## config.mk

```make
export PLATFORM = ihp-sg13g2
export DESIGN_NAME = ibex_ahb_bridge
export DESIGN_NICKNAME = d
export VERILOG_FILES = /design/src/rtl/ibex_ahb_pkg.sv /design/src/rtl/ibex_ahb_be_decode.sv /design/src/rtl/ibex_ahb_bridge.sv
export SDC_FILE = /design/constraint.sdc
export NUM_CORES = 1
export LEC_CHECK = 0
export BUFFER_PORTS_ARGS = -buffer_cell sg13g2_buf_4
export CAP_MARGIN = 10
export CORE_MARGIN = 20
export CORE_UTILIZATION = 37
export CTS_CLUSTER_DIAMETER = 150
export DETAILED_ROUTE_END_ITERATION = 8
export GPL_TIMING_DRIVEN = 0
export PLACE_DENSITY = 0.79
export SYNTH_ARGS = -nofsm -noshare
export SYNTH_HDL_FRONTEND = slang
export SYNTH_HIERARCHICAL = 1
export SYNTH_SLANG_ARGS = --single-unit
```

## constraint.sdc

```tcl
create_clock -name HCLK -period 0.9 [get_ports HCLK]
set_input_delay 0.045 -clock HCLK [delete_from_list [all_inputs] [get_ports HCLK]]
set_output_delay 0.045 -clock HCLK [all_outputs]
set_load 0.02 [all_outputs]
```

## src/rtl/ibex_ahb_pkg.sv

```systemverilog
// Shared constants and types for the Ibex AHB-Lite master bridge.
package ibex_ahb_pkg;

  localparam logic [1:0] HTRANS_IDLE   = 2'b00;
  localparam logic [1:0] HTRANS_NONSEQ = 2'b10;

  localparam logic [2:0] HSIZE_BYTE = 3'b000;
  localparam logic [2:0] HSIZE_HALF = 3'b001;
  localparam logic [2:0] HSIZE_WORD = 3'b010;

  // Privileged access; bit0 distinguishes opcode fetch from data access.
  localparam logic [3:0] HPROT_OPCODE = 4'b0010;
  localparam logic [3:0] HPROT_DATA   = 4'b0011;

  typedef enum logic {
    OWN_INSTR = 1'b0,
    OWN_DATA  = 1'b1
  } owner_e;

endpackage

```

## src/rtl/ibex_ahb_be_decode.sv

```systemverilog
// Maps an Ibex byte-enable pattern onto an AHB size and low address bits.
// Patterns AHB cannot express in one transfer are flagged as illegal.
module ibex_ahb_be_decode
  import ibex_ahb_pkg::*;
(
  input  logic [3:0] be,
  output logic [2:0] hsize,
  output logic [1:0] offset,
  output logic       illegal
);

  // Decode byte enables into size, offset and legality.
  always_comb begin
    // NOTE: every output gets a default before the case so no latch is inferred.
    hsize   = HSIZE_WORD;
    offset  = 2'b00;
    illegal = 1'b0;
    case (be)
      4'b0001: begin hsize = HSIZE_BYTE; offset = 2'd0; end
      4'b0010: begin hsize = HSIZE_BYTE; offset = 2'd1; end
      4'b0100: begin hsize = HSIZE_BYTE; offset = 2'd2; end
      4'b1000: begin hsize = HSIZE_BYTE; offset = 2'd3; end
      4'b0011: begin hsize = HSIZE_HALF; offset = 2'd0; end
      4'b1100: begin hsize = HSIZE_HALF; offset = 2'd2; end
      4'b1111: begin hsize = HSIZE_WORD; offset = 2'd0; end
      default: illegal = 1'b1;
    endcase
  end

endmodule

```

## src/rtl/ibex_ahb_bridge.sv

```systemverilog
// Pipelined AHB-Lite master bridge for the Ibex instruction and data ports.
// Address and data phases overlap; at most one data phase is outstanding.
// Optional SysTick generator enabled by defining IBEX_AHB_SYSTICK_EN.
module ibex_ahb_bridge
  import ibex_ahb_pkg::*;
#(
  parameter int ARB_RR    = 0,
  parameter int SYSTICK_W = 24
) (
  input  logic                 HCLK,
  input  logic                 HRESETn,
  input  logic                 instr_req_i,
  input  logic [31:0]          instr_addr_i,
  output logic                 instr_gnt_o,
  output logic                 instr_rvalid_o,
  output logic [31:0]          instr_rdata_o,
  output logic                 instr_err_o,
  input  logic                 data_req_i,
  input  logic                 data_we_i,
  input  logic [3:0]           data_be_i,
  input  logic [31:0]          data_addr_i,
  input  logic [31:0]          data_wdata_i,
  output logic                 data_gnt_o,
  output logic                 data_rvalid_o,
  output logic [31:0]          data_rdata_o,
  output logic                 data_err_o,
  output logic [31:0]          HADDR,
  output logic [1:0]           HTRANS,
  output logic [2:0]           HSIZE,
  output logic                 HWRITE,
  output logic [3:0]           HPROT,
  output logic [31:0]          HWDATA,
  input  logic [31:0]          HRDATA,
  input  logic                 HREADY,
  input  logic                 HRESP,
  input  logic [SYSTICK_W-1:0] SYSTICKCLKDIV,
  output logic                 irq_timer_o
);

  logic [2:0]  be_hsize;
  logic [1:0]  be_offset;
  logic        be_illegal;

  owner_e      rr_prio, hold_owner, dp_owner, winner;
  logic        hold_valid, dp_valid, dp_we, lerr_pending;
  logic [31:0] dp_wdata;
  logic        winner_req, err_stall, local_err, nonseq, accept;
  logic        dp_done, dp_instr_done, dp_data_done;
  logic        unused_addr;

  ibex_ahb_be_decode u_be_decode (
    .be      (data_be_i),
    .hsize   (be_hsize),
    .offset  (be_offset),
    .illegal (be_illegal)
  );

  // Pick the port that owns the address phase this cycle.
  always_comb begin
    winner = OWN_DATA;
    if (hold_valid) begin
      winner = hold_owner;
    end else if (ARB_RR != 0) begin
      if (rr_prio == OWN_DATA) winner = data_req_i  ? OWN_DATA  : OWN_INSTR;
      else                     winner = instr_req_i ? OWN_INSTR : OWN_DATA;
    end else begin
      winner = data_req_i ? OWN_DATA : OWN_INSTR;
    end
  end

  assign winner_req = (winner == OWN_DATA) ? data_req_i : instr_req_i;
  // First cycle of a two-cycle error response: the address phase must go IDLE.
  assign err_stall  = dp_valid & HRESP & ~HREADY;
  assign local_err  = (winner == OWN_DATA) & be_illegal;
  assign nonseq     = winner_req & ~err_stall & ~lerr_pending & ~local_err;
  assign accept     = winner_req & HREADY & ~lerr_pending;

  assign instr_gnt_o = accept & (winner == OWN_INSTR);
  assign data_gnt_o  = accept & (winner == OWN_DATA);

  // Drive the address phase; control is zero whenever no transfer is issued.
  always_comb begin
    HTRANS = HTRANS_IDLE;
    HADDR  = '0;
    HSIZE  = '0;
    HWRITE = 1'b0;
    HPROT  = '0;
    if (nonseq) begin
      HTRANS = HTRANS_NONSEQ;
      if (winner == OWN_DATA) begin
        HADDR  = {data_addr_i[31:2], be_offset};
        HSIZE  = be_hsize;
        HWRITE = data_we_i;
        HPROT  = HPROT_DATA;
      end else begin
        HADDR  = instr_addr_i;
        HSIZE  = HSIZE_WORD;
        HPROT  = HPROT_OPCODE;
      end
    end
  end

  // Arbitration hold, round-robin pointer, data-phase and local-error state.
  always_ff @(posedge HCLK or negedge HRESETn) begin
    if (!HRESETn) begin
      rr_prio      <= OWN_DATA;
      hold_valid   <= 1'b0;
      hold_owner   <= OWN_INSTR;
      dp_valid     <= 1'b0;
      dp_owner     <= OWN_INSTR;
      dp_we        <= 1'b0;
      dp_wdata     <= '0;
      lerr_pending <= 1'b0;
    end else begin
      // NOTE: non-blocking assignments keep every register reading pre-edge values.
      if (nonseq && !HREADY) begin
        hold_valid <= 1'b1;
        hold_owner <= winner;
      end else if (accept) begin
        hold_valid <= 1'b0;
      end

      if (accept) rr_prio <= (winner == OWN_DATA) ? OWN_INSTR : OWN_DATA;

      if (accept) begin
        dp_valid <= ~local_err;
        dp_owner <= winner;
        dp_we    <= (winner == OWN_DATA) & data_we_i & ~local_err;
        if (winner == OWN_DATA) dp_wdata <= data_wdata_i;
      end else if (HREADY) begin
        dp_valid <= 1'b0;
      end

      lerr_pending <= accept & local_err;
    end
  end

  assign HWDATA = dp_we ? dp_wdata : '0;

  assign dp_done       = dp_valid & HREADY;
  assign dp_instr_done = dp_done & (dp_owner == OWN_INSTR);
  assign dp_data_done  = dp_done & (dp_owner == OWN_DATA);

  assign instr_rvalid_o = dp_instr_done;
  assign instr_rdata_o  = dp_instr_done ? HRDATA : '0;
  assign instr_err_o    = dp_instr_done & HRESP;

  assign data_rvalid_o  = dp_data_done | lerr_pending;
  assign data_rdata_o   = dp_data_done ? HRDATA : '0;
  assign data_err_o     = (dp_data_done & HRESP) | lerr_pending;

`ifdef IBEX_AHB_SYSTICK_EN
  logic [SYSTICK_W-1:0] tick_cnt;
  logic                 tick_match;

  assign tick_match = (tick_cnt == SYSTICKCLKDIV);

  // Free-running divider; the pulse is registered one cycle after the match.
  always_ff @(posedge HCLK or negedge HRESETn) begin
    if (!HRESETn) begin
      tick_cnt    <= '0;
      irq_timer_o <= 1'b1;
    end else begin
      tick_cnt    <= tick_match ? '0 : tick_cnt + {{(SYSTICK_W-1){1'b0}}, 1'b1};
      irq_timer_o <= tick_match;
    end
  end

  assign unused_addr = ^data_addr_i[1:0];
`else
  assign irq_timer_o = 1'b0;
  assign unused_addr = ^{data_addr_i[1:0], SYSTICKCLKDIV};
`endif

endmodule

```

==> results of run 1 <==
cell usage after synthesis:
cell type	instances	share of area [%]
and4_2	1	0.30
buf_16	3	2.5
and2_1	104	17
o21ai_1	1	0.17
buf_2	6	1.0
or2_1	2	0.33
nor3_1	3	0.50
nand3_1	4	0.66
a221oi_1	2	0.53
nor2_1	4	0.53
nor2b_1	2	0.33
and3_1	1	0.23
tielo	2	0.27
nor4_2	1	0.40
a22oi_1	1	0.20
xnor2_1	2	0.53
buf_1	25	3.3
nand2_2	1	0.20
buf_4	3	0.80
a21o_1	3	0.70
nand3b_1	32	7.4
nand2_1	37	4.9
mux2_1	34	11
nor4_1	2	0.40
nand2b_1	3	0.50
inv_1	8	0.80
a21oi_2	30	8.0
nor2b_2	1	0.23
buf_8	1	0.43
dfrbpq_1	38	34
a21oi_1	5	0.83
nor2_2	2	0.40
logic make-up after synthesis:
group,after synthesis
AO/OA/AOI/OAI,42
XOR/XNOR,2
buffers and inverters,46
AND/OR/NAND/NOR,200
other,2
flip-flops,38
multiplexers,34
registers in the layout (all words and copies together) (netlist names):
| signal | cells |
|---|---|
| dp_owner | 1 |
| lerr_pending | 1 |
| dp_wdata | 32 |
| dp_valid | 1 |
| hold_valid | 1 |
| dp_we | 1 |
| hold_owner | 1 |
per-layer routing:
| layer | part of all wire (%) | track usage (%) | vias up | wire length, um |
|---|---|---|---|---|
| Metal3 | 39 | 18.70 | 290 | 12190 |
| Metal1 | - | - | 2016 | - |
| Metal4 | 7.4 | 0.5590 | 4 | 2353 |
| Metal5 | 0.066 | 0 | - | 21 |
| Metal2 | 54 | 34.01 | 2372 | 17040 |
where the power goes:
| part | total [W] | internal [W] | switching (W) |
|---|---|---|---|
| combinational | 0.00848 | 0.00511 | 0.00337 |
| clock | 0.000943 | 0.000438 | 0.000506 |
| sequential | 0.00379 | 0.00337 | 0.000411 |
| total | 0.0132 | 0.00892 | 0.00429 |
through the flow:
| stage | utilization (%) | instances |
|---|---|---|
| after detailed placement | 68.87 | 677 |
| after global placement | 67.13 | 643 |
| after CTS | 86.14 | 730 |
| after floorplan | - | 367 |
| after global routing | 93.28 | 764 |
| final | 93.28 | 764 |
cell type report:
class / count / area, um^2 / share of cell area, %
Buffer: 35 / 698.5 / 5.283
Clock inverter: 2 / 10.89 / 0.08234
Multi-Input combinational cell: 278 / 3208 / 24.26
Clock buffer: 14 / 166.9 / 1.263
Inverter: 8 / 50.80 / 0.3842
Tie cell: 5 / 36.29 / 0.2745
Timing Repair Buffer: 384 / 7181 / 54.32
Sequential cell: 38 / 1869 / 14.13
path summary, 6_finish.rpt:
| path | startpoint | to | slack, ns | cells past startpoint |
|---|---|---|---|---|
| setup / recovery | hold_valid | HADDR[30] | -0.58 | 9 |
| hold / removal | data_wdata_i[26] | dp_wdata[26] | 0.02 | 2 |
| setup reg to reg | hold_valid | dp_wdata[9] | -0.28 | 9 |
| hold reg to reg | dp_wdata[7] | dp_wdata[7] | 0.33 | 1 |
| max in group asynchronous | HRESETn | dp_wdata[4] | 0.31 | 3 |
| min in group asynchronous | HRESETn | dp_wdata[29] | 0.14 | 2 |
critical path, stage by stage (launching register included):
cell      delay, ns
dfrbpq_2       0.23
and2_2         0.14
a21o_1         0.10
buf_2          0.10
buf_8          0.09
buf_8          0.08
buf_16         0.07
nand3b_1       0.16
a21oi_2        0.13
buf_8          0.10
timing repair:
item | 4_1_cts | 5_1_grt
setup endpoints to repair | 170 | 171
pin swaps | 70 | 19
gates resized for setup | 241 | 87
setup buffers | 33 | 19
hold buffers | 6 | 19
hold endpoints to repair | 6 | 19
==> metrics.md, run 1 <==
| Metric | Value |
|---|---|
| Status | complete, but fails checks |
| Failing checks | setup timing |
| FMAX | 0.6766 GHz |
| Syn Area/Cell | 15.01 um^2 |
| CTS H-Tree Depth | 3 |
| Endpoints failing hold | 0 |
| Core area | 14170 um^2 |
| Pre-CTS WS | -0.7048 ns |
| Root Buffer | buf_4 |
| I/O pins | 308 |
| Clock sink count | 38 |
| TritonRoute pass-1 iters | 4 |
| Die X-Extent | 161.5 um |
| Global Route Usage Sum | 12.84% |
| Most common cell after layout, fill and taps aside | buf_8 |
| Ys Warns | 4 |
| DR DRC count | 0 |
| Drt via density | 6.128 |
| Compound-gate portion of the synthesized area | 10.39% |
| First-pass GRT wire length | 36450 um |
| # fillers | 260 |
| Die height | 161.5 um |
| Kind of critical path | register to primary output |
| Post-synth cell types | 32 |
| GPL Wtd Cong | 0.6501 |
| TAP cells | 0 |
| Final wirelength | 31610 um |
| Worst-margin pin slew | 0.4490 ns |
| Max-slew violations | 0 |
| Design area | 13220 um^2 |
| Peak supply drop | 14.78 mV |
| Most frequent cells in the layout | buf_8 (156), buf_4 (155), and2_1 (75) |
| Vias in the first global route | 4295 |
| Worst path required time | 0.85 ns |
| Hold WS | 0.01732 ns |
| Max-fanout violation count | 0 |
| Worst setup SP type | register |
| Min-delay worst type | primary input to register |
| Initial antenna violation count | 0 |
| Max-Cap Viols | 0 |
| Worst-Skew Late Latency | 0.24 ns |
| CTS tree | built |
| Post-route setup slack | -0.5780 ns |
| Initial Utilization | 38.56% |
| Fin crit period | 1.478 ns |
| Clock edge transition at the registers on the reported setup and hold paths | 0.05 ns |
| Via count | 4682 |
| Register area share after synthesis | 34.06% |
| Die area | 26090 um^2 |
| Crit path capture type | primary output |
| P_leak | 316.3 nW |
| DP Area | 9761 um^2 |
| Pwr Density | 998.8 nW/um^2 |
| I/O Buffers | 276 |
| DP HPWL | 18480 um |
| Largest net degree at the start of global routing | 9 |
| Synthesized area | 5465 um^2 |
| Antenna-violating nets left | 0 |
| Area delta synth->final | 141.9% |
| Num rows | 31 |
| Fin crit share | 164.2% |
| Simple-gate share of the synthesized area | 34.63% |
| Crit-path max FO | 8 |
| N_diodes | 0 |
| Longest Clk Path Bufs | 2 |
| Synth Instances | 364 |
| Fin Setup TNS | -51.04 ns |
| Max_slew headroom | 82.09% |
| Max Clock Skew | 0.01502 ns |
| NumNets Final | 922 |
| Synth Register Bits | 38 |
| Total CTS buffers | 9 |
| GRT overflow | 0 |
| Multiplexer share of the synthesized area | 11.29% |
| CP arrival | 1.43 ns |
| Largest family of logic cells by synthesized area | simple AND/OR/NAND/NOR gates |
| Proportion of layout cells with a drive suffix above 1 | 58.38% |
| Per-cell routed wire length | 41.37 um |
| Initial DRC count | 449 |
| RSZ-0062 raised after global routing | true |
| Post-synthesis xor/xnor area fraction | 0.5312% |
| Pwr Total | 0.01321 W |
| Endpoints failing setup | 175 |
No activity file was read; power rests on OpenSTA's default activity.
==> inputs of run 2 (changes only) <==
--- a/config.mk
+++ b/config.mk
@@ -13,6 +13,7 @@
 export DETAILED_ROUTE_END_ITERATION = 8
 export GPL_TIMING_DRIVEN = 0
 export PLACE_DENSITY = 0.79
+export REMOVE_ABC_BUFFERS = 1
 export SYNTH_ARGS = -nofsm -noshare
 export SYNTH_HDL_FRONTEND = slang
 export SYNTH_HIERARCHICAL = 1
==> run 2 against run 1 <==
Effect of this change: the run still ends with setup timing unresolved; register-to-register slack worse by 0.02 ns; core utilization down 9.8 points; total power down 12%; clock skew down 0.0084 ns; clock-buffer cell count down 5; cell count down 7.3%; worst setup slack better by 0.15 ns; combinational power down 15%; global-route usage down 0.47 points; critical path type unchanged.
==> metrics.md, run 2 (same netlist as run 1, synthesis figures left out) <==
| Metric | Value |
|---|---|
| Initial antenna violation count | 0 |
| Endpoints failing hold | 0 |
| Worst-Skew Late Latency | 0.22 ns |
| Hold path startpoint | data_wdata_i[15] |
| Reg-to-reg startpoint | hold_valid |
| Die X-Extent | 161.5 um |
| Core area | 14170 um^2 |
| Max-fanout violation count | 0 |
| Max Clock Skew | 0.006652 ns |
| CTS tree | built |
| Initial DRC count | 223 |
| Area delta synth->final | 116.5% |
| P_leak | 336.3 nW |
| Global Route Usage Sum | 12.37% |
| TAP cells | 0 |
| Worst-margin pin slew | 0.4608 ns |
| Num rows | 31 |
| FMAX | 0.7551 GHz |
| Min-delay worst type | primary input to register |
| Drt via density | 5.607 |
| WL Metal4 | 1076 um |
| Endpoints failing setup | 146 |
| Most common cell after layout, fill and taps aside | buf_4 |
| I/O pins | 308 |
| TritonRoute pass-1 iters | 4 |
| Die height | 161.5 um |
| CTS H-Tree Depth | 3 |
| First-pass GRT wire length | 35220 um |
| Crit path capture type | primary output |
| I/O Buffers | 276 |
| Via count | 3970 |
| Peak supply drop | 23.07 mV |
| Per-cell routed wire length | 35.87 um |
| Clock sink count | 38 |
| Clock edge transition at the registers on the reported setup and hold paths | 0.04 ns |
| Vias in the first global route | 4127 |
| Fin Setup TNS | -37.79 ns |
| Most frequent cells in the layout | buf_4 (206), buf_8 (112), and2_1 (99) |
| DP HPWL | 18700 um |
| Status | complete, but fails checks |
| Max_slew headroom | 81.62% |
| Post-route setup slack | -0.4243 ns |
| Antenna-violating nets left | 0 |
| Root Buffer | buf_4 |
| Worst Setup SP | dp_valid |
| Max-Cap Viols | 0 |
| Failing checks | setup timing |
| GPL Wtd Cong | 0.6555 |
| Multi-input logic area | 3184 um^2 |
| RSZ-0062 raised after global routing | true |
| Worst path required time | 0.85 ns |
| GRT overflow | 0 |
| Initial Utilization | 38.56% |
| NumNets Final | 871 |
| Final wirelength | 25390 um |
| Die area | 26090 um^2 |
| Wire length on Metal3 | 10570 um |
| Fin crit period | 1.324 ns |
| Largest net degree at the start of global routing | 9 |
| Longest Clk Path Bufs | 2 |
| Largest Register | dp_wdata |
| Design area | 11830 um^2 |
| Uppermost layer routed | Metal5 |
| Crit-path max FO | 8 |
| Worst setup SP type | register |
| Pwr Density | 985.0 nW/um^2 |
| Fin crit share | 147.1% |
| Proportion of layout cells with a drive suffix above 1 | 57.34% |
| Kind of critical path | register to primary output |
| Total CTS buffers | 9 |
| Wl on Metal2 | 13730 um |
| CP arrival | 1.28 ns |
| Max-slew violations | 0 |
| DP Area | 9446 um^2 |
| Max FFs per register | 32 |
| Seq. cell area | 1867 um^2 |
| # fillers | 472 |
| N_diodes | 0 |
| DR DRC count | 0 |
[run 2: cell types whose count changed in the layout (fill, tap and decap cells not counted), sizes merged]
cell         delta
dlygate4sd3    -23
buf            -33
[run 2: worst max-delay path: stages, from the launching register on]
cell and delay (ns):
dfrbpq_1 0.18, nor2b_2 0.09, a221oi_1 0.23, nand2_2 0.13, buf_2 0.11, buf_8 0.08, buf_16 0.08, a21oi_2 0.07
buf_8 0.09
[run 2: stage by stage]
| step | cells | total power (W) | setup WS [ns] | utilization, % | hold slack, ns |
|---|---|---|---|---|---|
| after floorplan | 329 | 0.005965 | -0.6151 | - | 0.1420 |
| after global placement | 605 | 0.008063 | -1.054 | 63.88 | 0.2403 |
| after detailed placement | 659 | 0.008306 | -0.5127 | 66.64 | 0.2400 |
| after CTS | 704 | 0.01099 | -0.3610 | 80.77 | 0.007150 |
| after global routing | 708 | 0.01213 | -0.5050 | 83.47 | 0.004610 |
| final | 708 | 0.01165 | -0.4243 | 83.47 | 0.01801 |
[run 2: final cells by class]
cell class	instances	area share, %
Timing Repair Buffer	368	55.28
Clock inverter	2	0.09201
Tie cell	5	0.3067
Clock buffer	9	1.104
Inverter	8	0.5214
Sequential cell	38	15.78
Multi-Input combinational cell	278	26.91
[run 2: path summary, 6_finish.rpt]
kind                                 to  slack (ns)  cells after the start
max in group asynchronous  dp_wdata[14]        0.37                      3
min in group asynchronous  dp_wdata[26]        0.17                      2
hold reg to reg            dp_wdata[12]        0.32                      1
setup reg to reg           dp_wdata[25]       -0.30                      9
setup / recovery               HADDR[2]       -0.42                      8
hold / removal             dp_wdata[15]        0.02                      2
[run 2: power by group]
part / internal (W) / switching (W) / total (W)
Clock: 0.000373 / 0.000382 / 0.000755
Combinational: 0.00427 / 0.00294 / 0.00721
Sequential: 0.00338 / 0.000310 / 0.00369
Total: 0.00802 / 0.00364 / 0.0117
[run 2: layer usage]
metal | up-vias | global-route usage [%]
Metal3 | 137 | 18.42
Metal5 | - | 0
Metal4 | 2 | 0.03493
Metal1 | 1909 | -
Metal2 | 1922 | 32.75
[run 2: timing repair]
item,4_1_cts,5_1_grt
pin swaps,57,6
hold endpoints to repair,0,2
setup endpoints to repair,170,170
setup buffers,36,8
resized for setup,215,45
hold buffers,0,2
==> inputs of run 3 (changes only) <==
==> constraint.sdc (replaced) <==
create_clock -name HCLK -period 1.1 [get_ports HCLK]
set_input_delay 0.055 -clock HCLK [delete_from_list [all_inputs] [get_ports HCLK]]
set_output_delay 0.055 -clock HCLK [all_outputs]
set_load 0.02 [all_outputs]
==> run 3 against run 2 <==
Effect of this change: the run still ends with setup timing unresolved; global-route usage is 1.2 points lower; clock skew is 0.0036 ns lower; flip-flop and latch count stayed put; cell count is 2.5% lower; core utilization is 8.4 points lower; worst setup slack better by 0.22 ns; largest power group unchanged.
==> metrics.md, run 3 (same netlist as run 1, synthesis figures left out) <==
| Metric | Value |
|---|---|
| Global Route Usage Sum | 11.19% |
| Max-fanout violation count | 0 |
| Crit-path max FO | 8 |
| Failing checks | setup timing |
| Longest Clk Path Bufs | 2 |
| Die X-Extent | 161.5 um |
| RSZ-0062 raised after global routing | true |
| Num rows | 31 |
| Status | complete, but fails checks |
| First-pass GRT wire length | 32070 um |
| Antenna-violating nets left | 0 |
| Peak supply drop | 12.39 mV |
| Reg2Reg Capture Point | dp_wdata[25] |
| TAP cells | 0 |
| Initial antenna violation count | 0 |
| Final wirelength | 22740 um |
| Worst path required time | 1.04 ns |
| Fin Setup TNS | -6.476 ns |
| Placed Cells | 659 |
| Area delta synth->final | 94.62% |
| Reg2Reg Depth | 8 |
| Total CTS buffers | 9 |
| Post-route setup slack | -0.2088 ns |
| TritonRoute pass-1 iters | 4 |
| Max_slew headroom | 81.58% |
| Worst-Skew Late Latency | 0.22 ns |
| FMAX | 0.7641 GHz |
| Crit path to | HSIZE[0] |
| Max FFs per register | 32 |
| Largest Register | dp_wdata |
| DP HPWL | 18700 um |
| Internal reg-to-reg setup slack | 0.04 ns |
| Max-Cap Viols | 0 |
| Fin crit period | 1.309 ns |
| Slowest library cell on the worst path | a221oi_1 |
| Initial Utilization | 38.56% |
| Slowest cell delay on critical path | 0.21 ns |
| CP Cell Sequence | nor2b_2 -> a221oi_1 -> nand2_2 -> buf_4 -> buf_8 -> nor4_2 -> buf_4 |
| Initial DRC count | 189 |
| Largest net degree at the start of global routing | 9 |
| Post-route insts no fill | 690 |
| CTS H-Tree Depth | 3 |
| Min-delay worst type | primary input to register |
| Clock edge transition at the registers on the reported setup and hold paths | 0.04 ns |
| Die area | 26090 um^2 |
| Drt via density | 5.352 |
| Worst Setup SP | dp_valid |
| Reg-to-reg startpoint | hold_valid |
| Worst-margin pin slew | 0.4619 ns |
| I/O pins | 308 |
| NumNets Final | 853 |
| P_leak | 359.4 nW |
| GPL Wtd Cong | 0.6555 |
| Vias in the first global route | 3934 |
| Root Buffer | buf_4 |
| Kind of critical path | register to primary output |
| DR DRC count | 0 |
| CTS tree | built |
| Per-cell routed wire length | 32.96 um |
| N_diodes | 0 |
| Cell repeated most along the worst path | buf_4 |
| Most common cell after layout, fill and taps aside | buf_4 |
| GRT overflow | 0 |
| Proportion of layout cells with a drive suffix above 1 | 54.93% |
| CTS hold repair buffers | 0 |
| Crit path capture type | primary output |
| Clock sink count | 38 |
| Multi-input logic area | 3153 um^2 |
| Most frequent cells in the layout | buf_4 (264), and2_1 (103), buf_8 (45) |
| CP arrival | 1.25 ns |
| Pre-CTS WS | -0.3227 ns |
| # fillers | 615 |
| Worst setup SP type | register |
| Endpoints failing hold | 0 |
| Pwr Density | 808.3 nW/um^2 |
| Max-slew violations | 0 |
| Endpoints failing setup | 54 |
| I/O Buffers | 276 |
| Fin crit share | 119.0% |
| Max Clock Skew | 0.003050 ns |
| Seq. cell area | 1867 um^2 |
| Via count | 3693 |
| Die height | 161.5 um |
| Hold WS | 0.02338 ns |
| Core area | 14170 um^2 |
[run 3: changes by cell type in the layout (fill, tap and decap cells not counted), moves of 4 or more]
| cell | previous run | this run |
|---|---|---|
| and2_1 | 99 | 103 |
| and2_2 | 5 | 1 |
| buf_8 | 112 | 45 |
| buf_4 | 206 | 264 |
| buf_16 | 15 | 6 |
[run 3: critical path: cells and delay by family, from the launching register on]
family,cells,cell delay [ns]
AND/OR/NAND/NOR,3,0.29
AO/OA/AOI/OAI,1,0.21
flip-flops,1,0.19
buffers and inverters,3,0.34
[run 3: metrics by stage]
stage / total power (W) / area (um^2) / utilization (%)
global placement: 0.006597 / 9054 / 63.88
floorplan: 0.004880 / 5048 / -
global route: 0.008986 / 10640 / 75.04
detailed placement: 0.006796 / 9446 / 66.64
CTS: 0.008253 / 10290 / 72.63
finish: 0.008597 / 10640 / 75.04
[run 3: how the worst min path moves through the flow]
stage                     start      endpoint  cells after the start
2_1_floorplan           HRESETn      dp_owner                      0
3_5_place_dp   data_wdata_i[12]  dp_wdata[12]                      2
3_3_place_gp   data_wdata_i[27]  dp_wdata[27]                      2
4_1_cts        data_wdata_i[12]  dp_wdata[12]                      2
5_1_grt        data_wdata_i[12]  dp_wdata[12]                      2
6_report       data_wdata_i[15]  dp_wdata[15]                      2
[run 3: layout make-up]
| class | count | share of cell area (%) |
|---|---|---|
| clock buffer | 9 | 1.228 |
| clock inverter | 2 | 0.1024 |
| inverter | 8 | 0.5800 |
| multi-input combinational | 278 | 29.65 |
| sequential | 38 | 17.55 |
| tie | 5 | 0.3412 |
| timing repair buffer | 350 | 50.55 |
[run 3: metal layers]
layer / up-vias / wire, um / GRT usage, %
Metal4: 0 / 781 / 0.08734
Metal3: 78 / 10010 / 17.74
Metal1: 1876 / - / -
Metal5: - / 0 / 0
Metal2: 1739 / 11950 / 28.17
[run 3: repair_timing]
action | CTS | global route
cloned | 0 | 0
pin swaps | 31 | 10
resized for setup | 98 | 39
endpoints found under the setup margin | 121 | 141
setup buffers | 18 | 6
[run 3: report_power, final]
| group | switching, W | internal (W) | total, W |
|---|---|---|---|
| Combinational | 0.00218 | 0.00281 | 0.00499 |
| Clock | 0.000313 | 0.000305 | 0.000618 |
| Sequential | 0.000222 | 0.00276 | 0.00299 |
| Total | 0.00272 | 0.00588 | 0.00860 |
